This run uses the ASAP7 PDK with modified .lib files. The gates' delay, capacitance and power values were changed, so the results differ from those of the original ASAP7. The other PDK files (.lef, .gds, wire RC) are unchanged.

$ cat src/rtl/crc_stream_if.sv
// rtl/crc_stream_if.sv - word stream and result bundle for crc_stream
//
// Groups the word handshake (i_valid/o_ready), the frame data and controls,
// and the result outputs (o_valid/o_crc/o_busy) of crc_stream.
// Modports:
//   master - producer/consumer side: drives the i_* members, reads the o_* members
//   slave  - crc_stream side: reads the i_* members, drives the o_* members
// Optional member i_xorout exists only when CRC_STREAM_XOROUT_EN is defined.
interface crc_stream_if #(
    parameter int WDATA = 5,
    parameter int WPOLY = 4
);
    logic             i_valid;
    logic             o_ready;
    logic [WDATA-1:0] i_data;
    logic             i_first;
    logic             i_last;
    logic [WPOLY-1:0] i_poly;
    logic [WPOLY-2:0] i_crc;
`ifdef CRC_STREAM_XOROUT_EN
    logic [WPOLY-2:0] i_xorout;
`endif
    logic             o_valid;
    logic [WPOLY-2:0] o_crc;
    logic             o_busy;

    modport slave (
        input  i_valid, i_data, i_first, i_last, i_poly, i_crc,
`ifdef CRC_STREAM_XOROUT_EN
        input  i_xorout,
`endif
        output o_ready, o_valid, o_crc, o_busy
    );

    modport master (
        output i_valid, i_data, i_first, i_last, i_poly, i_crc,
`ifdef CRC_STREAM_XOROUT_EN
        output i_xorout,
`endif
        input  o_ready, o_valid, o_crc, o_busy
    );
endinterface

$ cat src/rtl/crc_stream.sv
// rtl/crc_stream.sv - bit-serial CRC over a framed word stream
//
// Accepts WDATA-bit words and shifts them MSB first through a CRC register of
// width WPOLY-1, one bit per clock. A frame opens on a word with i_first (or
// any word when no frame is open), which loads the seed and the generator.
// When the last word of a frame finishes, the result is registered on o_crc
// and o_valid pulses for one cycle.
// Ports:
//   i_clk       - clock, rising edge
//   i_rst       - synchronous active-high reset
//   bus (slave) - i_valid/o_ready word handshake, i_data, i_first, i_last,
//                 i_poly, i_crc seed, o_valid result pulse, o_crc, o_busy
// Option: CRC_STREAM_XOROUT_EN adds bus.i_xorout, latched at frame start and
//         XORed into the result.
module crc_stream #(
    parameter int WDATA = 5,
    parameter int WPOLY = 4
) (
    input  logic         i_clk,
    input  logic         i_rst,
    crc_stream_if.slave  bus
);
    localparam int CW   = WPOLY - 1;
    localparam int CNTW = (WDATA > 1) ? $clog2(WDATA) : 1;

    typedef enum logic [1:0] {IDLE, SHIFT, DONE} state_t;

    state_t           state_q, state_d;
    logic [CW-1:0]    r_q, r_d;
    logic [CW-1:0]    p_q, p_d;
    logic [CW-1:0]    crc_q, crc_d;
    logic [WDATA-1:0] data_q, data_d;
    logic [CNTW-1:0]  cnt_q, cnt_d;
    logic             last_q, last_d;
    logic             open_q, open_d;
`ifdef CRC_STREAM_XOROUT_EN
    logic [CW-1:0]    xo_q, xo_d;
`endif

    logic             accept;
    logic             fb;
    logic [CW-1:0]    r_step;
    logic             poly_msb_unused;

    // The generator's leading 1 is implicit in the shift.
    assign poly_msb_unused = bus.i_poly[WPOLY-1];

    always_comb begin
        state_d = state_q;
        r_d     = r_q;
        p_d     = p_q;
        crc_d   = crc_q;
        data_d  = data_q;
        cnt_d   = cnt_q;
        last_d  = last_q;
        open_d  = open_q;
`ifdef CRC_STREAM_XOROUT_EN
        xo_d    = xo_q;
`endif
        accept  = bus.i_valid && (state_q != SHIFT);
        fb      = r_q[CW-1] ^ data_q[WDATA-1];
        r_step  = (r_q << 1) ^ (fb ? p_q : '0);

        case (state_q)
            SHIFT: begin
                r_d    = r_step;
                data_d = data_q << 1;
                cnt_d  = cnt_q - CNTW'(1);
                if (cnt_q == '0) begin
                    if (last_q) begin
`ifdef CRC_STREAM_XOROUT_EN
                        crc_d = r_step ^ xo_q;
`else
                        crc_d = r_step;
`endif
                        open_d  = 1'b0;
                        state_d = DONE;
                    end else begin
                        state_d = IDLE;
                    end
                end
            end
            default: begin
                // IDLE and DONE both accept; DONE otherwise lasts one cycle.
                if (accept) begin
                    data_d  = bus.i_data;
                    last_d  = bus.i_last;
                    cnt_d   = CNTW'(WDATA - 1);
                    state_d = SHIFT;
                    // i_first on an open frame abandons it silently.
                    if (bus.i_first || !open_q) begin
                        r_d    = bus.i_crc;
                        p_d    = bus.i_poly[CW-1:0];
                        open_d = 1'b1;
`ifdef CRC_STREAM_XOROUT_EN
                        xo_d   = bus.i_xorout;
`endif
                    end
                end else begin
                    state_d = IDLE;
                end
            end
        endcase
    end

    always_ff @(posedge i_clk) begin
        if (i_rst) begin
            state_q <= IDLE;
            r_q     <= '0;
            p_q     <= '0;
            crc_q   <= '0;
            data_q  <= '0;
            cnt_q   <= '0;
            last_q  <= 1'b0;
            open_q  <= 1'b0;
`ifdef CRC_STREAM_XOROUT_EN
            xo_q    <= '0;
`endif
        end else begin
            state_q <= state_d;
            r_q     <= r_d;
            p_q     <= p_d;
            crc_q   <= crc_d;
            data_q  <= data_d;
            cnt_q   <= cnt_d;
            last_q  <= last_d;
            open_q  <= open_d;
`ifdef CRC_STREAM_XOROUT_EN
            xo_q    <= xo_d;
`endif
        end
    end

    assign bus.o_ready = (state_q != SHIFT);
    assign bus.o_valid = (state_q == DONE);
    assign bus.o_crc   = crc_q;
    assign bus.o_busy  = open_q || (state_q == SHIFT);
endmodule
$ cat src/flat_wrapper.sv
// flat-port wrapper written by rule: the top's interface ports become plain ports
module crc_stream_flat 
#(
    parameter int WDATA = 5,
    parameter int WPOLY = 4
)
  (i_clk, i_rst, bus_i_valid, bus_i_data, bus_i_first, bus_i_last, bus_i_poly, bus_i_crc, bus_o_ready, bus_o_valid, bus_o_crc, bus_o_busy);
  crc_stream_if #(.WDATA(WDATA), .WPOLY(WPOLY)) bus_i ();
  input  logic i_clk;
  input  logic i_rst;
  input wire logic [$bits(bus_i.i_valid)-1:0] bus_i_valid;
  input wire logic [$bits(bus_i.i_data)-1:0] bus_i_data;
  input wire logic [$bits(bus_i.i_first)-1:0] bus_i_first;
  input wire logic [$bits(bus_i.i_last)-1:0] bus_i_last;
  input wire logic [$bits(bus_i.i_poly)-1:0] bus_i_poly;
  input wire logic [$bits(bus_i.i_crc)-1:0] bus_i_crc;
  output wire logic [$bits(bus_i.o_ready)-1:0] bus_o_ready;
  output wire logic [$bits(bus_i.o_valid)-1:0] bus_o_valid;
  output wire logic [$bits(bus_i.o_crc)-1:0] bus_o_crc;
  output wire logic [$bits(bus_i.o_busy)-1:0] bus_o_busy;
  assign bus_i.i_valid = bus_i_valid;
  assign bus_i.i_data = bus_i_data;
  assign bus_i.i_first = bus_i_first;
  assign bus_i.i_last = bus_i_last;
  assign bus_i.i_poly = bus_i_poly;
  assign bus_i.i_crc = bus_i_crc;
  assign bus_o_ready = bus_i.o_ready;
  assign bus_o_valid = bus_i.o_valid;
  assign bus_o_crc = bus_i.o_crc;
  assign bus_o_busy = bus_i.o_busy;
  crc_stream #(.WDATA(WDATA), .WPOLY(WPOLY)) u_core (.i_clk(i_clk), .i_rst(i_rst), .bus(bus_i));
endmodule
$ cat config.mk
export PLATFORM = asap7
export DESIGN_NAME = crc_stream_flat
export DESIGN_NICKNAME = d
export VERILOG_FILES = /design/src/rtl/crc_stream_if.sv /design/src/rtl/crc_stream.sv /design/src/flat_wrapper.sv
export SDC_FILE = /design/constraint.sdc
export NUM_CORES = 1
export LEC_CHECK = 0
export BC_NLDM_LIB_FILES = /design/modified/asap7sc7p5t_AO_RVT_FF_nldm_211120.lib /design/modified/asap7sc7p5t_INVBUF_RVT_FF_nldm_220122.lib /design/modified/asap7sc7p5t_OA_RVT_FF_nldm_211120.lib /design/modified/asap7sc7p5t_SIMPLE_RVT_FF_nldm_211120.lib /design/modified/asap7sc7p5t_SEQ_RVT_FF_nldm_220123.lib
export BUFFER_PORTS_ARGS = -buffer_cell BUFx2_ASAP7_75t_R
export CORE_MARGIN = 1
export CORE_UTILIZATION = 58
export CORNER = BC
export DETAILED_ROUTE_END_ITERATION = 7
export PLACE_DENSITY = 0.84
export SLEW_MARGIN = 20
export SYNTH_ARGS = -nofsm -noshare
export SYNTH_HDL_FRONTEND = slang
export SYNTH_SLANG_ARGS = --single-unit
$ cat constraint.sdc
# times in ps, capacitances in fF
create_clock -name i_clk -period 680 [get_ports i_clk]
set_input_delay 34 -clock i_clk [delete_from_list [all_inputs] [get_ports i_clk]]
set_output_delay 34 -clock i_clk [all_outputs]
set_load 2 [all_outputs]
$ cat asap7_excerpts/config.mk
# Some lines of asap7/config.mk
# The design's config.mk overrides what is set with ?=.
export DONT_USE_CELLS          = *x1p*_ASAP7* *xp*_ASAP7*
export DONT_USE_CELLS          += SDF* ICG*
export IO_PLACER_H             ?= M4
export IO_PLACER_V             ?= M5
export MIN_ROUTING_LAYER       ?= M2
export MIN_CLK_ROUTING_LAYER   ?= M4
export MAX_ROUTING_LAYER       ?= M7
$ cat asap7_excerpts/tech.lef
# Some lines of asap7/lef/asap7_tech_1x_201209.lef
LAYER M2
  TYPE ROUTING ;
  DIRECTION HORIZONTAL ;
  WIDTH 0.018 ;
  PITCH 0.045 0.036 ;
END M2
LAYER M3
  TYPE ROUTING ;
  DIRECTION VERTICAL ;
  PITCH 0.036 ;
  WIDTH 0.018 ;
END M3
LAYER M4
  TYPE ROUTING ;
  DIRECTION HORIZONTAL ;
  PITCH 0.048 ;
  WIDTH 0.024 ;
END M4
LAYER M5
  TYPE ROUTING ;
  DIRECTION VERTICAL ;
  PITCH 0.048 ;
  WIDTH 0.024 ;
END M5
LAYER M6
  TYPE ROUTING ;
  DIRECTION HORIZONTAL ;
  PITCH 0.064 ;
  WIDTH 0.032 ;
END M6
LAYER M7
  TYPE ROUTING ;
  DIRECTION VERTICAL ;
  PITCH 0.064 ;
  WIDTH 0.032 ;
  TYPE ROUTING ;
  DIRECTION VERTICAL ;
END M7
# Some lines of asap7/lef/asap7sc7p5t_28_R_1x_220121a.lef
SITE asap7sc7p5t
  CLASS CORE ;
  SIZE 0.054 BY 0.270 ;
END asap7sc7p5t
$ cat asap7_excerpts/setRC.tcl
# Some lines of asap7/setRC.tcl
# Resistance in kohm and capacitance in fF, per um of wire. Final timing uses extracted values instead.
set_layer_rc -layer M2 -resistance 4.62311E-02 -capacitance 1.84542E-01
set_layer_rc -layer M3 -resistance 3.63251E-02 -capacitance 1.53955E-01
set_layer_rc -layer M4 -resistance 2.03083E-02 -capacitance 1.89434E-01
set_layer_rc -layer M5 -resistance 1.93005E-02 -capacitance 1.71593E-01
set_layer_rc -layer M6 -resistance 1.18619E-02 -capacitance 1.76146E-01
set_layer_rc -layer M7 -resistance 1.25311E-02 -capacitance 1.47030E-01
set_wire_rc -signal -resistance 3.23151E-02 -capacitance 1.73323E-01
set_wire_rc -clock -resistance 5.13971E-02 -capacitance 1.44549E-01
$ cat asap7_excerpts/modified/cells.lib
/* modified .lib (not the original values) */
/* Excerpt of the modified library that the flow read. Cells: for some kinds of gate, the type with
   the most instances after synthesis of the first run. It also covers part of the worst setup path
   after synthesis of the first run. Delay tables are given for some arcs of that path, cut to the
   rows and columns near its slews and loads. The other tables are samples, cut to their first index
   points. Units and nominal conditions, the same in each file, are given once. Other cells,
   attributes and tables are omitted. */
/* /design/modified/asap7sc7p5t_AO_RVT_FF_nldm_211120.lib (modified) */
library (asap7sc7p5t_AO_RVT_FF_nldm_211120) {
  delay_model : table_lookup;
  capacitive_load_unit (1,ff);
  leakage_power_unit : "1pW";
  time_unit : "1ps";
  voltage_unit : "1V";
  input_threshold_pct_fall : 50;
  input_threshold_pct_rise : 50;
  nom_voltage : 0.77;
  output_threshold_pct_fall : 50;
  output_threshold_pct_rise : 50;
  slew_lower_threshold_pct_fall : 10;
  slew_lower_threshold_pct_rise : 10;
  slew_upper_threshold_pct_fall : 90;
  slew_upper_threshold_pct_rise : 90;
  lu_table_template (delay_template_7x7_x1) {
    variable_1 : input_net_transition;
    variable_2 : total_output_net_capacitance;
  }
  cell (AO21x1_ASAP7_75t_R) {
    area : 0.08748;
    leakage_power () {
      value : 79.5546;
    }
    pin (Y) {
      direction : output;
      function : "(A1 * A2) + (B)";
    }
    pin (A1) {
      direction : input;
      capacitance : 0.651008;
      rise_capacitance : 0.651008;
      fall_capacitance : 0.642177;
    }
    pin (A2) {
      direction : input;
      capacitance : 0.665882;
      rise_capacitance : 0.665882;
      fall_capacitance : 0.665701;
    }
    pin (B) {
      direction : input;
      capacitance : 0.666186;
      rise_capacitance : 0.658159;
      fall_capacitance : 0.666186;
    }
  }
  cell (AOI21x1_ASAP7_75t_R) {
    area : 0.11664;
    pin (Y) {
      direction : output;
      function : "(!A1 * !B) + (!A2 * !B)";
      timing () {
        related_pin : "A1";
        timing_sense : negative_unate;
        timing_type : combinational;
        cell_rise (delay_template_7x7_x1) {
          index_1 ("10, 20, 40");
          index_2 ("0.36, 0.72, 1.44");
          values ( \
            "6.77018, 7.89911, 9.86752", \
            "8.03082, 9.33073, 11.6515", \
            "9.88957, 11.5087, 14.3065" \
          );
        }
      }
    }
    pin (A1) {
      direction : input;
      capacitance : 1.30178;
      rise_capacitance : 1.28444;
      fall_capacitance : 1.30178;
    }
    pin (A2) {
      direction : input;
      capacitance : 1.14426;
      rise_capacitance : 1.14328;
      fall_capacitance : 1.14426;
    }
    pin (B) {
      direction : input;
      capacitance : 1.3037;
      rise_capacitance : 1.3037;
      fall_capacitance : 1.30109;
    }
  }
}
/* /design/modified/asap7sc7p5t_INVBUF_RVT_FF_nldm_220122.lib (modified) */
library (asap7sc7p5t_INVBUF_RVT_FF_nldm_211120) {
  lu_table_template (delay_template_7x7_x1) {
    variable_1 : input_net_transition;
    variable_2 : total_output_net_capacitance;
  }
  cell (BUFx2_ASAP7_75t_R) {
    area : 0.0729;
    leakage_power () {
      value : 60.0152;
    }
    pin (Y) {
      direction : output;
      function : "A";
    }
    pin (A) {
      direction : input;
      capacitance : 0.652057;
      rise_capacitance : 0.652057;
      fall_capacitance : 0.651678;
    }
  }
  cell (BUFx3_ASAP7_75t_R) {
    area : 0.08748;
    pin (Y) {
      direction : output;
      function : "A";
      timing () {
        related_pin : "A";
        timing_sense : positive_unate;
        timing_type : combinational;
        cell_fall (delay_template_7x7_x1) {
          index_1 ("5, 10, 20");
          index_2 ("2.88, 5.76");
          values ( \
            "19.7136, 23.598", \
            "22.0231, 25.8979", \
            "26.4283, 30.3103" \
          );
        }
      }
    }
    pin (A) {
      direction : input;
      capacitance : 0.78367;
      rise_capacitance : 0.783504;
      fall_capacitance : 0.78367;
    }
  }
  cell (INVx1_ASAP7_75t_R) {
    area : 0.04374;
    leakage_power () {
      value : 29.6807;
    }
    pin (Y) {
      direction : output;
      function : "!A";
    }
    pin (A) {
      direction : input;
      capacitance : 0.540136;
      rise_capacitance : 0.540106;
      fall_capacitance : 0.540136;
    }
  }
  cell (INVx2_ASAP7_75t_R) {
    area : 0.05832;
    pin (Y) {
      direction : output;
      function : "!A";
      timing () {
        related_pin : "A";
        timing_sense : negative_unate;
        timing_type : combinational;
        cell_fall (delay_template_7x7_x1) {
          index_1 ("40, 80, 160");
          index_2 ("1.44, 2.88");
          values ( \
            "10.7601, 15.4059", \
            "13.2946, 19.458", \
            "15.9708, 24.1345" \
          );
        }
      }
    }
    pin (A) {
      direction : input;
      capacitance : 1.04316;
      rise_capacitance : 1.0424;
      fall_capacitance : 1.04316;
    }
  }
}
/* /design/modified/asap7sc7p5t_OA_RVT_FF_nldm_211120.lib (modified) */
library (asap7sc7p5t_OA_RVT_FF_nldm_211120) {
  lu_table_template (delay_template_7x7_x1) {
    variable_1 : input_net_transition;
    variable_2 : total_output_net_capacitance;
  }
  power_lut_template (power_template_7x7_x1) {
    variable_1 : input_transition_time;
    variable_2 : total_output_net_capacitance;
  }
  cell (OA211x2_ASAP7_75t_R) {
    area : 0.11664;
    leakage_power () {
      value : 51.6389;
    }
    pin (Y) {
      direction : output;
      function : "(A1 * B * C) + (A2 * B * C)";
      timing () {
        related_pin : "A1";
        timing_sense : positive_unate;
        timing_type : combinational;
        cell_rise (delay_template_7x7_x1) {
          index_1 ("5, 10, 20");
          index_2 ("1.44, 2.88, 5.76");
          values ( \
            "25.3603, 29.139, 35.38", \
            "27.2201, 30.8734, 37.1444", \
            "30.8009, 34.5429, 40.7903" \
          );
        }
      }
      internal_power () {
        related_pin : "C";
        when : "(!A1 * A2 * B)";
        rise_power (power_template_7x7_x1) {
          index_1 ("5, 10, 20");
          index_2 ("1.44, 2.88, 5.76");
          values ( \
            "0.29992, 0.307761, 0.319828", \
            "0.297139, 0.304714, 0.316886", \
            "0.293687, 0.300086, 0.303819" \
          );
        }
      }
    }
    pin (A1) {
      direction : input;
      capacitance : 0.568224;
      rise_capacitance : 0.563471;
      fall_capacitance : 0.568224;
    }
    pin (A2) {
      direction : input;
      capacitance : 0.59894;
      rise_capacitance : 0.59857;
      fall_capacitance : 0.59894;
    }
    pin (B) {
      direction : input;
      capacitance : 0.458868;
      rise_capacitance : 0.458868;
      fall_capacitance : 0.451806;
    }
    pin (C) {
      direction : input;
      capacitance : 0.469624;
      rise_capacitance : 0.469624;
      fall_capacitance : 0.461099;
    }
  }
}
/* /design/modified/asap7sc7p5t_SIMPLE_RVT_FF_nldm_211120.lib (modified) */
library (asap7sc7p5t_SIMPLE_RVT_FF_nldm_250407) {
  lu_table_template (delay_template_7x7) {
    variable_1 : input_net_transition;
    variable_2 : total_output_net_capacitance;
  }
  power_lut_template (power_template_7x7) {
    variable_1 : input_transition_time;
    variable_2 : total_output_net_capacitance;
  }
  cell (AND3x1_ASAP7_75t_R) {
    area : 0.08748;
    cell_leakage_power : 29.6619;
    leakage_power () {
      value : 29.6619;
    }
    pin (Y) {
      direction : output;
      function : "(A * B * C)";
      timing () {
        related_pin : "A";
        timing_sense : positive_unate;
        timing_type : combinational;
        cell_rise (delay_template_7x7) {
          index_1 ("5, 10");
          index_2 ("0.72, 1.44");
          values ( \
            "15.393, 17.8948", \
            "16.6202, 19.108" \
          );
        }
      }
    }
    pin (A) {
      direction : input;
      capacitance : 0.54879;
      rise_capacitance : 0.548034;
      fall_capacitance : 0.54879;
    }
    pin (B) {
      direction : input;
      capacitance : 0.514455;
      rise_capacitance : 0.514455;
      fall_capacitance : 0.505072;
    }
    pin (C) {
      direction : input;
      capacitance : 0.54215;
      rise_capacitance : 0.54215;
      fall_capacitance : 0.532122;
    }
  }
  cell (NAND2x1_ASAP7_75t_R) {
    area : 0.08748;
    cell_leakage_power : 51.116;
    leakage_power () {
      value : 51.116;
    }
    pin (Y) {
      direction : output;
      function : "(!A) + (!B)";
      timing () {
        related_pin : "A";
        timing_sense : negative_unate;
        timing_type : combinational;
        cell_rise (delay_template_7x7) {
          index_1 ("5, 10");
          index_2 ("0.72, 1.44, 2.88");
          values ( \
            "10.0039, 12.5868, 17.6076", \
            "12.1182, 14.7166, 19.7716" \
          );
        }
      }
      internal_power () {
        related_pin : "B";
        rise_power (power_template_7x7) {
          index_1 ("5, 10");
          index_2 ("0.72, 1.44, 2.88");
          values ( \
            "0.497265, 0.543671, 0.586132", \
            "0.453535, 0.493797, 0.540628" \
          );
        }
      }
    }
    pin (A) {
      direction : input;
      capacitance : 1.08977;
      rise_capacitance : 1.08977;
      fall_capacitance : 1.05576;
    }
    pin (B) {
      direction : input;
      capacitance : 1.09136;
      rise_capacitance : 1.08973;
      fall_capacitance : 1.09136;
    }
  }
  cell (NOR2x1_ASAP7_75t_R) {
    area : 0.08748;
    cell_leakage_power : 21.5603;
    leakage_power () {
      value : 21.5603;
    }
    pin (Y) {
      direction : output;
      function : "(!A * !B)";
      timing () {
        related_pin : "A";
        timing_sense : negative_unate;
        timing_type : combinational;
        cell_rise (delay_template_7x7) {
          index_1 ("5, 10");
          index_2 ("0.72, 1.44, 2.88");
          values ( \
            "6.52121, 8.33682, 11.8879", \
            "7.69256, 9.56612, 13.135" \
          );
        }
      }
    }
    pin (A) {
      direction : input;
      capacitance : 0.827974;
      rise_capacitance : 0.80009;
      fall_capacitance : 0.827974;
    }
    pin (B) {
      direction : input;
      capacitance : 0.839184;
      rise_capacitance : 0.839184;
      fall_capacitance : 0.837695;
    }
  }
  cell (OR2x2_ASAP7_75t_R) {
    area : 0.08748;
    cell_leakage_power : 105.731;
    leakage_power () {
      value : 105.731;
    }
    pin (Y) {
      direction : output;
      function : "(A) + (B)";
    }
    pin (A) {
      direction : input;
      capacitance : 0.476519;
      rise_capacitance : 0.466054;
      fall_capacitance : 0.476519;
    }
    pin (B) {
      direction : input;
      capacitance : 0.474795;
      rise_capacitance : 0.474795;
      fall_capacitance : 0.474321;
    }
  }
  cell (OR5x1_ASAP7_75t_R) {
    area : 0.11664;
    pin (Y) {
      direction : output;
      function : "(A) + (B) + (C) + (D) + (E)";
      timing () {
        related_pin : "B";
        timing_sense : positive_unate;
        timing_type : combinational;
        cell_fall (delay_template_7x7) {
          index_1 ("10, 20, 40, 80");
          index_2 ("0.72, 1.44, 2.88");
          values ( \
            "42.5773, 47.3011, 54.9806", \
            "45.6619, 50.3897, 58.048", \
            "51.7009, 56.4935, 64.2141", \
            "61.0022, 65.8781, 73.8142" \
          );
        }
      }
    }
    pin (A) {
      direction : input;
      capacitance : 0.470892;
      rise_capacitance : 0.470892;
      fall_capacitance : 0.469312;
    }
    pin (B) {
      direction : input;
      capacitance : 0.433657;
      rise_capacitance : 0.4242;
      fall_capacitance : 0.433657;
    }
    pin (C) {
      direction : input;
      capacitance : 0.431993;
      rise_capacitance : 0.422077;
      fall_capacitance : 0.431993;
    }
    pin (D) {
      direction : input;
      capacitance : 0.43233;
      rise_capacitance : 0.421644;
      fall_capacitance : 0.43233;
    }
    pin (E) {
      direction : input;
      capacitance : 0.466169;
      rise_capacitance : 0.454802;
      fall_capacitance : 0.466169;
    }
  }
  cell (XNOR2x2_ASAP7_75t_R) {
    area : 0.16038;
    cell_leakage_power : 75.6389;
    leakage_power () {
      value : 75.6389;
    }
    pin (Y) {
      direction : output;
      function : "(A * B) + (!A * !B)";
      timing () {
        related_pin : "A";
        timing_sense : non_unate;
        timing_type : combinational;
        cell_rise (delay_template_7x7) {
          index_1 ("5, 10, 20");
          index_2 ("1.44, 2.88, 5.76");
          values ( \
            "25.9191, 28.7534, 33.8419", \
            "27.3634, 30.2044, 35.2878", \
            "29.8911, 32.7285, 37.825" \
          );
        }
      }
    }
    pin (A) {
      direction : input;
      capacitance : 1.22293;
      rise_capacitance : 1.21569;
      fall_capacitance : 1.22293;
    }
    pin (B) {
      direction : input;
      capacitance : 1.1462;
      rise_capacitance : 1.1462;
      fall_capacitance : 1.03759;
    }
  }
}
/* /design/modified/asap7sc7p5t_SEQ_RVT_FF_nldm_220123.lib (modified) */
library (asap7sc7p5t_SEQ_RVT_FF_nldm_220123) {
  lu_table_template (delay_template_7x7) {
    variable_1 : input_net_transition;
    variable_2 : total_output_net_capacitance;
  }
  power_lut_template (passive_power_template_7x1) {
    variable_1 : input_transition_time;
  }
  cell (DFFHQNx1_ASAP7_75t_R) {
    area : 0.2916;
    leakage_power () {
      value : 73.842;
    }
    pin (QN) {
      direction : output;
      function : "IQN";
      timing () {
        related_pin : "CLK";
        timing_sense : non_unate;
        timing_type : rising_edge;
        cell_rise (delay_template_7x7) {
          index_1 ("5, 10");
          index_2 ("2.88, 5.76, 11.52");
          values ( \
            "67.6273, 82.1227, 107.496", \
            "70.0748, 84.6028, 109.997" \
          );
        }
      }
    }
    pin (CLK) {
      direction : input;
      capacitance : 0.589871;
      rise_capacitance : 0.584717;
      fall_capacitance : 0.589871;
      internal_power () {
        when : "(!D * !QN)";
        fall_power (passive_power_template_7x1) {
          index_1 ("5, 10");
          values ( \
            "0.781034, 0.774729" \
          );
        }
      }
    }
    pin (D) {
      direction : input;
      capacitance : 0.702125;
      rise_capacitance : 0.702125;
      fall_capacitance : 0.699759;
    }
    ff (IQN,IQNN) {
      clocked_on : "CLK";
      next_state : "!D";
    }
  }
}
Results with the modified .lib:
## Word level (Yosys, flattened, before mapping)

Index checks and enable logic that the tools add are counted.

| storage, ports and cells | value |
|---|---|
| register bits after elaboration | 21 |
| input port bits | 17 |
| output and inout bits | 6 |
| logic and storage cells | 48 |

| operators by class | value |
|---|---|
| add/subtract/negate cells | 1 |
| eq/ne operators | 5 |
| mux-type cells | 17 |
| bitwise operators | 3 |
| reductions and logical operators | 13 |

Operators by type and width:

| cell | number |
|---|---|
| 2-to-1 mux 3 bit | 6 |
| 2-to-1 mux 5 bit | 2 |
| 2-to-1 mux 1 bit | 6 |
| 2-to-1 mux 2 bit | 3 |
| != test 2 x 1 -> 1 bit (second input constant) | 3 |
| AND reduction 3 bit | 2 |
| AND reduction 2 bit | 2 |
| AND reduction 4 bit | 1 |
| nonzero test 2 bit | 2 |
| logical NOT 3 bit | 1 |
| subtractor 3 x 1 -> 3 bit (second input constant) | 1 |
| bitwise XOR 3 bit | 1 |
| equality test 2 x 1 -> 1 bit (second input constant) | 1 |
| equality test 2 bit (second input constant) | 1 |
| logical OR 1 bit | 2 |
| OR reduction 2 bit | 1 |
| logical AND 1 bit | 1 |
| logical NOT 1 bit | 1 |
| inverter 1 bit | 1 |
| bitwise XOR 1 bit | 1 |

## Depth between registers and ports, before layout

Gate-level depths: netlist of the first run.

| logic depth | value |
|---|---|
| depth after elaboration | 5 |
| depth in mapped cells | 5 |
| gate-level depth less buffers | 5 |

## Least setup slack after synthesis of the first run

OpenSTA, ideal clock, no wires.

| timing path | value |
|---|---|
| kind | reg2reg |
| from | register u_core.state_q[1] |
| to | register u_core.crc_q[0], in the netlist u_core.bus.o_crc[0] |
| library setup time | 22.3 ps |
| arrival time | 210.4 ps |
| required time | 657.7 ps |
| path slack | 447.4 ps |
| cell stages (with the launch flop) | 6 |
| path buffers | 1 |
| period minus slack after synthesis | 232.6 ps |
| path through | DFFHQNx1 INVx2 OR5x1 BUFx3 OR3x1 AOI21x1 |

| between the ends | value |
|---|---|
| cells in the longest elaborated chain, start to end | 2 |

RTL lines:

| element | line | text |
|---|---|---|
| start, declared | crc_stream.sv:28 | `state_t state_q, state_d;` |
| start signal, assigned | crc_stream.sv:120 | `state_q <= state_d;` |
| equality test 2 x 1 -> 1 bit | crc_stream.sv:64 | `case (state_q)` |
| AND reduction 3 bit (no source line) | n/a |  |
| end signal, assigned | crc_stream.sv:123 | `crc_q <= crc_d;` |
| end, declared | crc_stream.sv:31 | `logic [CW-1:0] crc_q, crc_d;` |

Every way passes these cells.
A chain may end at the register's enable or synchronous reset.

## Worst setup path in the final report of the first run

| timing path | value |
|---|---|
| from | register u_core.state_q[0] |
| to | output port bus_o_ready |

| between the ends | value |
|---|---|
| cells in the longest elaborated chain, start to end | 1 |

RTL lines:

| element | line | text |
|---|---|---|
| != test 2 x 1 -> 1 bit | crc_stream.sv:134 | `assign bus.o_ready = (state_q != SHIFT);` |
| end, declared | flat_wrapper.sv:17 | `output wire logic [$bits(bus_i.o_ready)-1:0] bus_o_ready;` |

Every way passes these cells.

## The excerpt's cells in the synthesized netlist of the first run

Cells by type:

| library cell | number | total area (µm²) |
|---|---|---|
| DFFHQNx1 | 21 | 6.124 |
| NAND2x1 | 12 | 1.050 |
| OA211x2 | 11 | 1.283 |
| INVx1 | 11 | 0.481 |
| AO21x1 | 9 | 0.787 |
| AND3x1 | 6 | 0.525 |
| NOR2x1 | 5 | 0.437 |
| XNOR2x2 | 4 | 0.642 |
| AOI21x1 | 3 | 0.350 |
| BUFx2 | 3 | 0.219 |
| BUFx3 | 2 | 0.175 |
| OR2x2 | 2 | 0.175 |
| INVx2 | 2 | 0.117 |
| OR5x1 | 1 | 0.117 |
| other types (10) | 17 | 2.245 |
| total | 109 | 14.726 |

## Cell delays on the worst setup path before layout of the first run

OpenSTA, ideal clock, no wires.

| launch | value |
|---|---|
| kind | reg2reg |
| launch clock arrival | 0.0 ps |

Arc by arc:

| library cell | timing arc | edges | input slew (ps) | fanout | load (fF) | cell delay (ps) | output arrival (ps) |
|---|---|---|---|---|---|---|---|
| DFFHQNx1 | CLK to QN | rise to rise | 0.0 | 7 | 5.02 | 75.9 | 75.9 |
| INVx2 | A to Y | rise to fall | 60.2 | 5 | 2.46 | 15.9 | 91.8 |
| OR5x1 | B to Y | fall to fall | 21.0 | 1 | 0.78 | 46.4 | 138.2 |
| BUFx3 | A to Y | fall to fall | 17.9 | 6 | 4.62 | 27.9 | 166.0 |
| OR3x1 | C to Y | fall to fall | 16.0 | 1 | 1.30 | 35.3 | 201.4 |
| AOI21x1 | A1 to Y | fall to rise | 17.9 | 1 | 0.70 | 9.0 | 210.4 |

| at the end point | value |
|---|---|
| arrival time | 210.4 ps |
| required time | 657.7 ps |
| path slack | 447.4 ps |

Results with the modified .lib:
==> results of run 1 <==
power groups by stage:
stage / Combinational, uW / Sequential (uW) / Clock, uW
after floorplan: 26.2 / 60.2 / 0
after global placement: 30.3 / 60.5 / 0
after detailed placement: 30.7 / 60.6 / 0
after CTS: 31.1 / 58.9 / 26.2
after global routing: 32.8 / 59.1 / 27.2
final: 31.7 / 58.9 / 26.1
logic make-up after synthesis:
family | count (synthesis)
AND/OR/NAND/NOR | 33
buffers and inverters | 18
flip-flops | 21
XOR/XNOR | 4
AO/OA/AOI/OAI | 33
what timing repair did:
item	CTS	global route
hold endpoints to repair	5	4
resized for setup	0	0
hold buffers	2	4
registers in the layout, indices dropped and copies added (netlist names):
signal	count
u_core.data_q	5
u_core.bus.o_crc	3
u_core.cnt_q	3
u_core.p_q	3
u_core.r_q	3
u_core.state_q	2
u_core.last_q	1
u_core.open_q	1
metal layers:
metal	vias to the layer above	share of wire [%]	track usage [%]
M7	-	0	0
M6	0	0	0
M5	0	5.6	3.669
M4	17	7.2	1.920
M3	50	50	13.01
M2	559	37	13.60
M1	425	-	-
placed cells by master (no fill, tap or decap), types with 2 or more instances in the layout:
cell and n:
OAI21x1 2, OR3x1 2, OA211x2 11, NAND2x1 12
DFFHQNx1 21, AND3x1 6, AO21x1 9, INVx2 2
BUFx2 30, OR2x2 2, AOI21x1 3, OA21x2 2
INVx1 11, AOI211x1 5, XNOR2x2 4, NOR2x1 5
per-stage QoR:
stage | total power, uW | hold slack [ps]
floorplan | 86.40 | 42.52
global placement | 90.81 | 56.38
detailed placement | 91.24 | 57.67
CTS | 116.1 | 0.5497
global route | 119.1 | 10.97
finish | 116.7 | 10.17
path summary, 6_finish.rpt:
check	slack [ps]	start	endpoint	cells after the start
min reg2reg	62	u_core.data_q[2]	u_core.data_q[3]	1
max	399	u_core.state_q[0]	bus_o_ready	4
min	10	bus_i_crc[0]	u_core.r_q[0]	4
max reg2reg	428	u_core.state_q[1]	u_core.bus.o_crc[0]	4
cell type report:
class	instances	area [um^2]	share of cell area, %
Tap cell	36	1.050	5.950
Timing Repair Buffer	27	1.968	11.16
Inverter	13	0.5978	3.388
Sequential cell	21	6.124	34.71
Clock inverter	1	0.07290	0.4132
Multi-Input combinational cell	70	7.611	43.14
Clock buffer	3	0.2187	1.240
critical path, cell delays in order (launching register included):
cell	delay, ps
DFFHQNx1	83
INVx1	34
AND2x4	25
INVx2	18
BUFx2	29
==> impl_metrics.json, run 1 <==
{
  "htree_levels": 1,
  "leakagePower_uw": 0.006220,
  "globalplace.congestion": 0.4776,
  "clk_latency_ps": 55,
  "dr.pass1.iters": 2,
  "dpl_cell_area_um2": 16.91,
  "swShare_pct": 27.22,
  "synth_xor_area_share_pct": 4.356,
  "place_inst": 161,
  "ys_top_cells_by_count": "DFFHQNx1, NAND2x1, INVx1, OA211x2, AO21x1",
  "cts_buffers": 3,
  "synth_most_common_cell": "DFFHQNx1",
  "relSlewSlack_pct": 76.81,
  "wl_m4_um": 18,
  "synth_compound_area_share_pct": 26.34,
  "dr_wl_m3_um": 124,
  "power.switching_uw": 31.77,
  "hold_violations": 0,
  "synth.distinct_cells": 24,
  "power.internal_uw": 84.95,
  "hpwl_um": 187.2,
  "drtIter0Drc": 27,
  "wirelength_um": 249,
  "cts_buffer_depth": 2,
  "wl_per_cell_um": 1.456,
  "finalNonFillerCells": 171,
  "synth_warnings": 1,
  "initial_core_util_pct": 60.99,
  "endpoint_kind": "output pin",
  "utilization_pct": 73.07,
  "post-place-ws_ps": 438.1,
  "power_density_mw_per_mm2": 6616,
  "path_max_fanout": 10,
  "maxSlewViolCount": 0,
  "syn_area_per_cell_um2": 0.1351,
  "overflow": 0,
  "ys_seq_elements": 21,
  "status": "complete, no violations",
  "path_class": "flip-flop to output pin",
  "synth_fp_nets": 126,
  "wl_m2_um": 92,
  "syn_area_um2": 14.73,
  "cts_tree": "built",
  "grt_usage_pct": 6.562,
  "cp_data_required_time_ps": 646,
  "synth_comb_area_leader": "compound AO/OA/AOI/OAI gates",
  "setup-tns-final_ps": 0,
  "via_per_inst": 6.146,
  "hp-class": "input port to flip-flop",
  "grt_max_degree": 14,
  "synthTopCellsByArea": "DFFHQNx1, OA211x2, NAND2x1",
  "fin_ws_ps": 399.0,
  "setup_viol": 0,
  "fmax_mhz": 3559,
  "rsz0062_at_grt": "false",
  "first_global_vias": 1050,
  "root_buffer": "BUFx2",
  "arrival_ps": 247,
  "power.share.clock_pct": 22.4,
  "synth_seq_area_share_pct": 41.58,
  "worst_ir_drop_vdd_uv": 2434,
  "maxCapViolCount": 0,
  "synthAdderAreaFrac_pct": 0,
  "synthCells": 109,
  "die-area_um2": 49.53,
  "finalCritPeriodShare_pct": 41.32,
  "num_rows": 18,
  "grt_pass1_wl_um": 425,
  "die_h_um": 7.038,
  "port_buffers": 21,
  "startpoint_type": "flip-flop",
  "worstMarginPinSlew_ps": 74.21,
  "finalClockSkew_ps": 6.780,
  "p_seq_share_pct": 50.4,
  "clkTransAtPathRegs_ps": 45,
  "synth_top_area_share_pct": 41.58,
  "synth_area_leader_cell": "DFFHQNx1",
  "synthFlopType": "DFFHQNx1",
  "route.vias.total": 1051,
  "ioPinCount": 23,
  "drive_gt1_share_pct": 41.48,
  "synthArstFlopShare_pct": 0,
  "final_cell_area_um2": 17.64,
  "remaining_drc_errors": 0,
  "ant_nets": 0,
  "cts_setup_buffers": 0,
  "antenna-diode-count": 0,
  "dieWidth_um": 7.038,
  "final_nets": 153,
  "area_growth_pct": 19.80,
  "yosys.area_share.simple_pct": 20.99,
  "final.fill_count": 122,
  "cts.sinks": 21,
  "fin_crit_ps": 281.0,
  "core-area_um2": 24.14,
  "p_comb_share_pct": 27.2
}
No activity file was read; power rests on OpenSTA's default activity.
==> run 2: changes to the inputs <==
--- a/config.mk
+++ b/config.mk
@@ -5,13 +5,14 @@
 export SDC_FILE = /design/constraint.sdc
 export NUM_CORES = 1
 export LEC_CHECK = 0
+export ABC_AREA = 1
 export BC_NLDM_LIB_FILES = /design/modified/asap7sc7p5t_AO_RVT_FF_nldm_211120.lib /design/modified/asap7sc7p5t_INVBUF_RVT_FF_nldm_220122.lib /design/modified/asap7sc7p5t_OA_RVT_FF_nldm_211120.lib /design/modified/asap7sc7p5t_SIMPLE_RVT_FF_nldm_211120.lib /design/modified/asap7sc7p5t_SEQ_RVT_FF_nldm_220123.lib
 export BUFFER_PORTS_ARGS = -buffer_cell BUFx2_ASAP7_75t_R
 export CORE_MARGIN = 1
-export CORE_UTILIZATION = 58
+export CORE_UTILIZATION = 56
 export CORNER = BC
 export DETAILED_ROUTE_END_ITERATION = 7
-export PLACE_DENSITY = 0.84
+export PLACE_DENSITY = 0.81
 export SLEW_MARGIN = 20
 export SYNTH_ARGS = -nofsm -noshare
 export SYNTH_HDL_FRONTEND = slang
==> constraint.sdc (replaced) <==
# times in ps, capacitances in fF
create_clock -name i_clk -period 289 [get_ports i_clk]
set_input_delay 14.45 -clock i_clk [delete_from_list [all_inputs] [get_ports i_clk]]
set_output_delay 14.45 -clock i_clk [all_outputs]
set_load 2 [all_outputs]
Results with the modified .lib:
==> run 2 against run 1 <==
  * Worst setup slack worse by 350 ps
  * Combinational power increased to 2.8 times the previous value
  * Clock-buffer cell count is the same
  * Non-clock buffer count up 29
  * Sequential cell count unchanged
  * Sequential power is 130% higher
  * Die area rose by 17%
  * Global-route usage is 0.18 points higher
  * Power is 140% higher
  * Register-to-register slack worse by 380 ps
  * Hold slack worse by 9.8 ps
  * Highest routed layer unchanged
==> impl_metrics.json, run 2 <==
{
  "first_global_vias": 1372,
  "rsz0062_at_grt": "false",
  "remaining_drc_errors": 0,
  "cts_buffer_depth": 2,
  "die-area_um2": 57.99,
  "cts_tree": "built",
  "arrival_ps": 281,
  "finalCritPeriodShare_pct": 83.53,
  "overflow": 0,
  "area_growth_pct": 28.90,
  "root_buffer": "BUFx2",
  "wl_per_cell_um": 1.167,
  "clk_latency_ps": 52,
  "final_nets": 223,
  "fmax_mhz": 4142,
  "grt_max_degree": 18,
  "dieWidth_um": 7.615,
  "synth_top_area_share_pct": 34.68,
  "globalplace.congestion": 0.4650,
  "syn_area_per_cell_um2": 0.1193,
  "status": "complete, no violations",
  "final_cell_mix": "BUFx2, NOR2x1, INVx1",
  "initial_core_util_pct": 58.78,
  "setup-tns-final_ps": 0,
  "grt.busiest_layer": "M3",
  "startpoint_type": "flip-flop",
  "hp-class": "input port to flip-flop",
  "r2r_cells": 8,
  "port_buffers": 21,
  "worst_ir_drop_vdd_uv": 7701,
  "route.vias.total": 1282,
  "dr.pass1.iters": 3,
  "cts.sinks": 21,
  "m2_usage_pct": 12.60,
  "maxCapViolCount": 0,
  "maxSlewViolCount": 0,
  "grt_pass1_wl_um": 525,
  "finalClockSkew_ps": 3.822,
  "die_h_um": 7.615,
  "grt_usage_pct": 6.745,
  "endpoint_kind": "flip-flop",
  "ys_seq_elements": 21,
  "synthCells": 148,
  "hold_ws_ps": 0.3704,
  "use_m4_pct": 2.191,
  "power_density_mw_per_mm2": 12220,
  "hpwl_um": 207.9,
  "core-area_um2": 30.03,
  "path_class": "flip-flop to flip-flop",
  "synthArstFlopShare_pct": 0,
  "grtUsagem3_pct": 15.10,
  "ioPinCount": 23,
  "worst_path_max_delay_cell": "DFFHQNx1",
  "max_stage_delay_ps": 81,
  "synth.distinct_cells": 18,
  "clkTransAtPathRegs_ps": 40,
  "leakagePower_uw": 0.007976,
  "worstMarginPinSlew_ps": 112.5,
  "ant_nets": 0,
  "setup_viol": 0,
  "antenna-diode-count": 0,
  "drtIter0Drc": 14,
  "synth_seq_area_share_pct": 34.68,
  "synth_fp_nets": 165,
  "drive_gt1_share_pct": 41.46,
  "wirelength_um": 286,
  "syn_area_um2": 17.66,
  "path_max_fanout": 11,
  "synthFlopType": "DFFHQNx1",
  "cp_data_required_time_ps": 329,
  "cts_buffers": 3,
  "via_per_inst": 5.233,
  "ys_top_cells_by_count": "NOR2x1, INVx1, DFFHQNx1, AOI21x1, AND2x2",
  "layout_commonest_cell": "BUFx2",
  "synth_most_common_cell": "NOR2x1",
  "relSlewSlack_pct": 64.85,
  "regMostFlops": "u_core.data_q",
  "largest_reg_flops": 5,
  "hold_depth": 6,
  "synth_warnings": 1,
  "crit_chain": "INVx2, NOR2x2, NOR2x2, AND3x1, BUFx2, NOR2x1, AOI21x1, BUFx2",
  "hold_violations": 0,
  "fin_crit_ps": 241.4,
  "synth_area_leader_cell": "DFFHQNx1",
  "htree_levels": 1,
  "num_rows": 20,
  "synthTopCellsByArea": "DFFHQNx1, NOR2x1, AOI21x1"
}
-- run 2: changes by cell type after synthesis, sizes merged, moves of 7 or more --
cell	before	now
INV	13	33
AND2	2	11
OA211	11	0
NAND2	13	6
NOR2	5	35
AOI21	3	16
-- run 2: final timing paths --
check	from	endpoint	slack [ps]
worst min register to register	u_core.bus.o_crc[0]	u_core.bus.o_crc[0]	67
worst min-delay path	bus_i_first	u_core.open_q	0.4
worst max register to register	u_core.state_q[1]	u_core.r_q[0]	48
worst max-delay path	u_core.state_q[1]	u_core.r_q[0]	48
-- run 2: cell type report --
class	count	area, um^2
Timing Repair Buffer	56	4.082
Clock buffer	3	0.2187
Fill cell	160	7.275
Sequential cell	21	6.124
Tap cell	40	1.166
Multi-Input combinational cell	91	9.579
Inverter	33	1.545
Clock inverter	1	0.04374
-- run 2: cell families (layout without fill, tap and decap cells) --
| family | Yosys count | after routing | synth area share (%) |
|---|---|---|---|
| buffers and inverters | 36 | 93 | 11.07 |
| DFF | 21 | 21 | 34.68 |
| AOI/OAI and AO/OA | 27 | 27 | 17.67 |
| and+or+nand+nor | 63 | 63 | 35.67 |
| xor gates and xnor gates | 1 | 1 | 0.9083 |
-- run 2: critical path: cells and delay by family, from the launching register on --
kind            cells  cell delay [ps]
compound gates      1                9
flops               1               81
simple gates        4               80
buf+inv             3               58
-- run 2: what timing repair did --
action                    CTS  global route
hold endpoints to repair   15             0
hold buffers               35             0
resized for setup           0             0
setup buffers               0             0
-- run 2: metrics by stage --
step / total power, uW / area [um^2] / instances / setup slack [ps] / utilization, %
after floorplan: 200.7 / 17.66 / 148 / 85.64 / -
after global placement: 209.0 / 19.95 / 206 / 64.60 / 66.41
after detailed placement: 210.3 / 19.95 / 206 / 62.60 / 66.41
after CTS: 278.9 / 22.76 / 245 / 47.80 / 75.78
after global routing: 285.8 / 22.76 / 245 / 37.91 / 75.78
final: 278.2 / 22.76 / 245 / 47.59 / 75.78
-- run 2: report_power, final --
group	total [uW]	leakage [uW]	internal, uW	switching [uW]
combinational	87.6	0.00620	49.2	38.4
clock	57.3	0.000105	20.6	36.7
sequential	133	0.00167	127	5.92
total	278	0.00798	197	81.0
-- run 2: routing by layer --
| layer | vias up | wire length (um) |
|---|---|---|
| M1 | 563 | - |
| M2 | 660 | 100 |
| M3 | 45 | 152 |
| M4 | 14 | 21 |
| M5 | 0 | 11 |
| M6 | 0 | 0 |
| M7 | - | 0 |
==> run 3: changes to the inputs <==
==> constraint.sdc (replaced) <==
# times in ps, capacitances in fF
create_clock -name i_clk -period 230 [get_ports i_clk]
set_input_delay 11.5 -clock i_clk [delete_from_list [all_inputs] [get_ports i_clk]]
set_output_delay 11.5 -clock i_clk [all_outputs]
set_load 2 [all_outputs]
Results with the modified .lib:
==> run 3 against run 2 <==
  * Worst setup slack worse by 39 ps
  * Global-route usage up 0.32 points
  * Largest cell class unchanged
  * Utilization rose by 1.1 points
  * Non-clock buffer count increased by 4
  * Final cell count is 1.6% higher
  * Sequential cell count is the same
  * Combinational power rose by 29%
  * Sequential power increased by 26%
  * Clock power grew 25%
  * Clock-buffer cell count unchanged
==> impl_metrics.json, run 3 (synthesis gave the netlist of run 2 again) <==
{
  "arrival_ps": 262,
  "antenna-diode-count": 0,
  "die-area_um2": 57.99,
  "hp-class": "input port to flip-flop",
  "relSlewSlack_pct": 77.31,
  "rsz0062_at_grt": "false",
  "via_per_inst": 5.221,
  "cts.sinks": 21,
  "final.fill_count": 164,
  "wl_m4_um": 25,
  "finalClockSkew_ps": 3.880,
  "worstMarginPinSlew_ps": 72.60,
  "root_buffer": "BUFx2",
  "power_density_mw_per_mm2": 15260,
  "leakagePower_uw": 0.008187,
  "path_max_fanout": 10,
  "final_cell_area_um2": 23.09,
  "cts_tree": "built",
  "area_growth_pct": 30.80,
  "ant_nets": 0,
  "drive_gt1_share_pct": 42.58,
  "wl_per_cell_um": 1.229,
  "die_h_um": 7.615,
  "clk_latency_ps": 52,
  "overflow": 0,
  "route.vias.total": 1300,
  "cts_setup_buffers": 0,
  "setup_viol": 0,
  "cts_buffer_depth": 2,
  "maxCapViolCount": 0,
  "startpoint_type": "flip-flop",
  "dieWidth_um": 7.615,
  "maxSlewViolCount": 0,
  "regMostFlops": "u_core.data_q",
  "port_buffers": 21,
  "cts_buffers": 3,
  "num_rows": 20,
  "drtIter0Drc": 34,
  "grt_usage_pct": 7.065,
  "ioPinCount": 23,
  "fmax_mhz": 4524,
  "multi_input_comb_area_um2": 9.579,
  "final_cell_mix": "BUFx2, NOR2x1, INVx1",
  "first_global_vias": 1334,
  "dpl_cell_area_um2": 20.21,
  "endpoint_kind": "flip-flop",
  "wl_m2_um": 103,
  "hpwl_um": 228.7,
  "dr.pass1.iters": 3,
  "setup-tns-final_ps": 0,
  "layout_commonest_cell": "BUFx2",
  "path_class": "flip-flop to flip-flop",
  "regArea_um2": 6.124,
  "wirelength_um": 306,
  "status": "complete, no violations",
  "hold_violations": 0,
  "final_nets": 227,
  "core-area_um2": 30.03,
  "clkTransAtPathRegs_ps": 39,
  "htree_levels": 1,
  "grt_max_degree": 13,
  "dr_wl_m3_um": 166,
  "largest_reg_flops": 5,
  "finalCritPeriodShare_pct": 96.10,
  "cp_data_required_time_ps": 271,
  "worst_ir_drop_vdd_uv": 7999,
  "fin_crit_ps": 221.0,
  "remaining_drc_errors": 0,
  "globalplace.congestion": 0.4673,
  "grt_pass1_wl_um": 536,
  "initial_core_util_pct": 58.78
}
[run 3: critical path, stage by stage (launching register included)]
cell and delay [ps]:
DFFHQNx1 73, INVx2 13, NOR2x2 20, NOR2x2 22, AND3x1 21, BUFx2 19
NOR2x1 9, AOI21x1 9, BUFx2 23
[run 3: path summary, 6_finish.rpt]
path                                           from             endpoint  slack (ps)  cells after the start
worst max-delay path              u_core.state_q[1]        u_core.r_q[0]           9                      8
worst min-delay path                          i_rst        u_core.open_q           3                      3
worst max register to register    u_core.state_q[1]        u_core.r_q[0]           9                      8
worst min register to register  u_core.bus.o_crc[0]  u_core.bus.o_crc[0]          65                      2
[run 3: cell type report]
| type | count | share of cell area (%) |
|---|---|---|
| sequential | 21 | 26.52 |
| inverter | 33 | 6.692 |
| clock inverter | 1 | 0.1894 |
| multi-input combinational | 91 | 41.48 |
| tap | 40 | 5.051 |
| clock buffer | 3 | 0.9470 |
| timing repair buffer | 60 | 19.13 |
[run 3: through the flow]
step,total power (uW),cells,hold WS [ps],util [%],setup WS (ps)
CTS,352.4,248,2.094,76.65,10.21
global route,362.6,249,3.721,76.89,1.000
floorplan,252.2,148,14.12,-,26.64
detailed placement,266.1,209,33.65,67.28,21.28
global placement,264.1,209,33.09,67.28,24.25
finish,352.5,249,3.370,76.89,8.976
[run 3: what timing repair did]
action	in CTS	in global routing
resized for setup	0	0
hold endpoints to repair	18	1
hold buffers	35	1
setup endpoints to repair	0	0
[run 3: per-layer routing]
layer / global-route usage, % / share of wire (%) / up-vias
M6: 0 / 0 / 0
M1: - / - / 571
M4: 2.473 / 8.2 / 13
M7: 0 / 0 / -
M3: 16.02 / 54 / 49
M5: 2.309 / 3.6 / 0
M2: 13.36 / 34 / 667
[run 3: where the power goes]
part	switching, uW	internal [uW]
combinational	49.4	63.8
sequential	7.50	160
clock	45.8	25.9
total	103	250
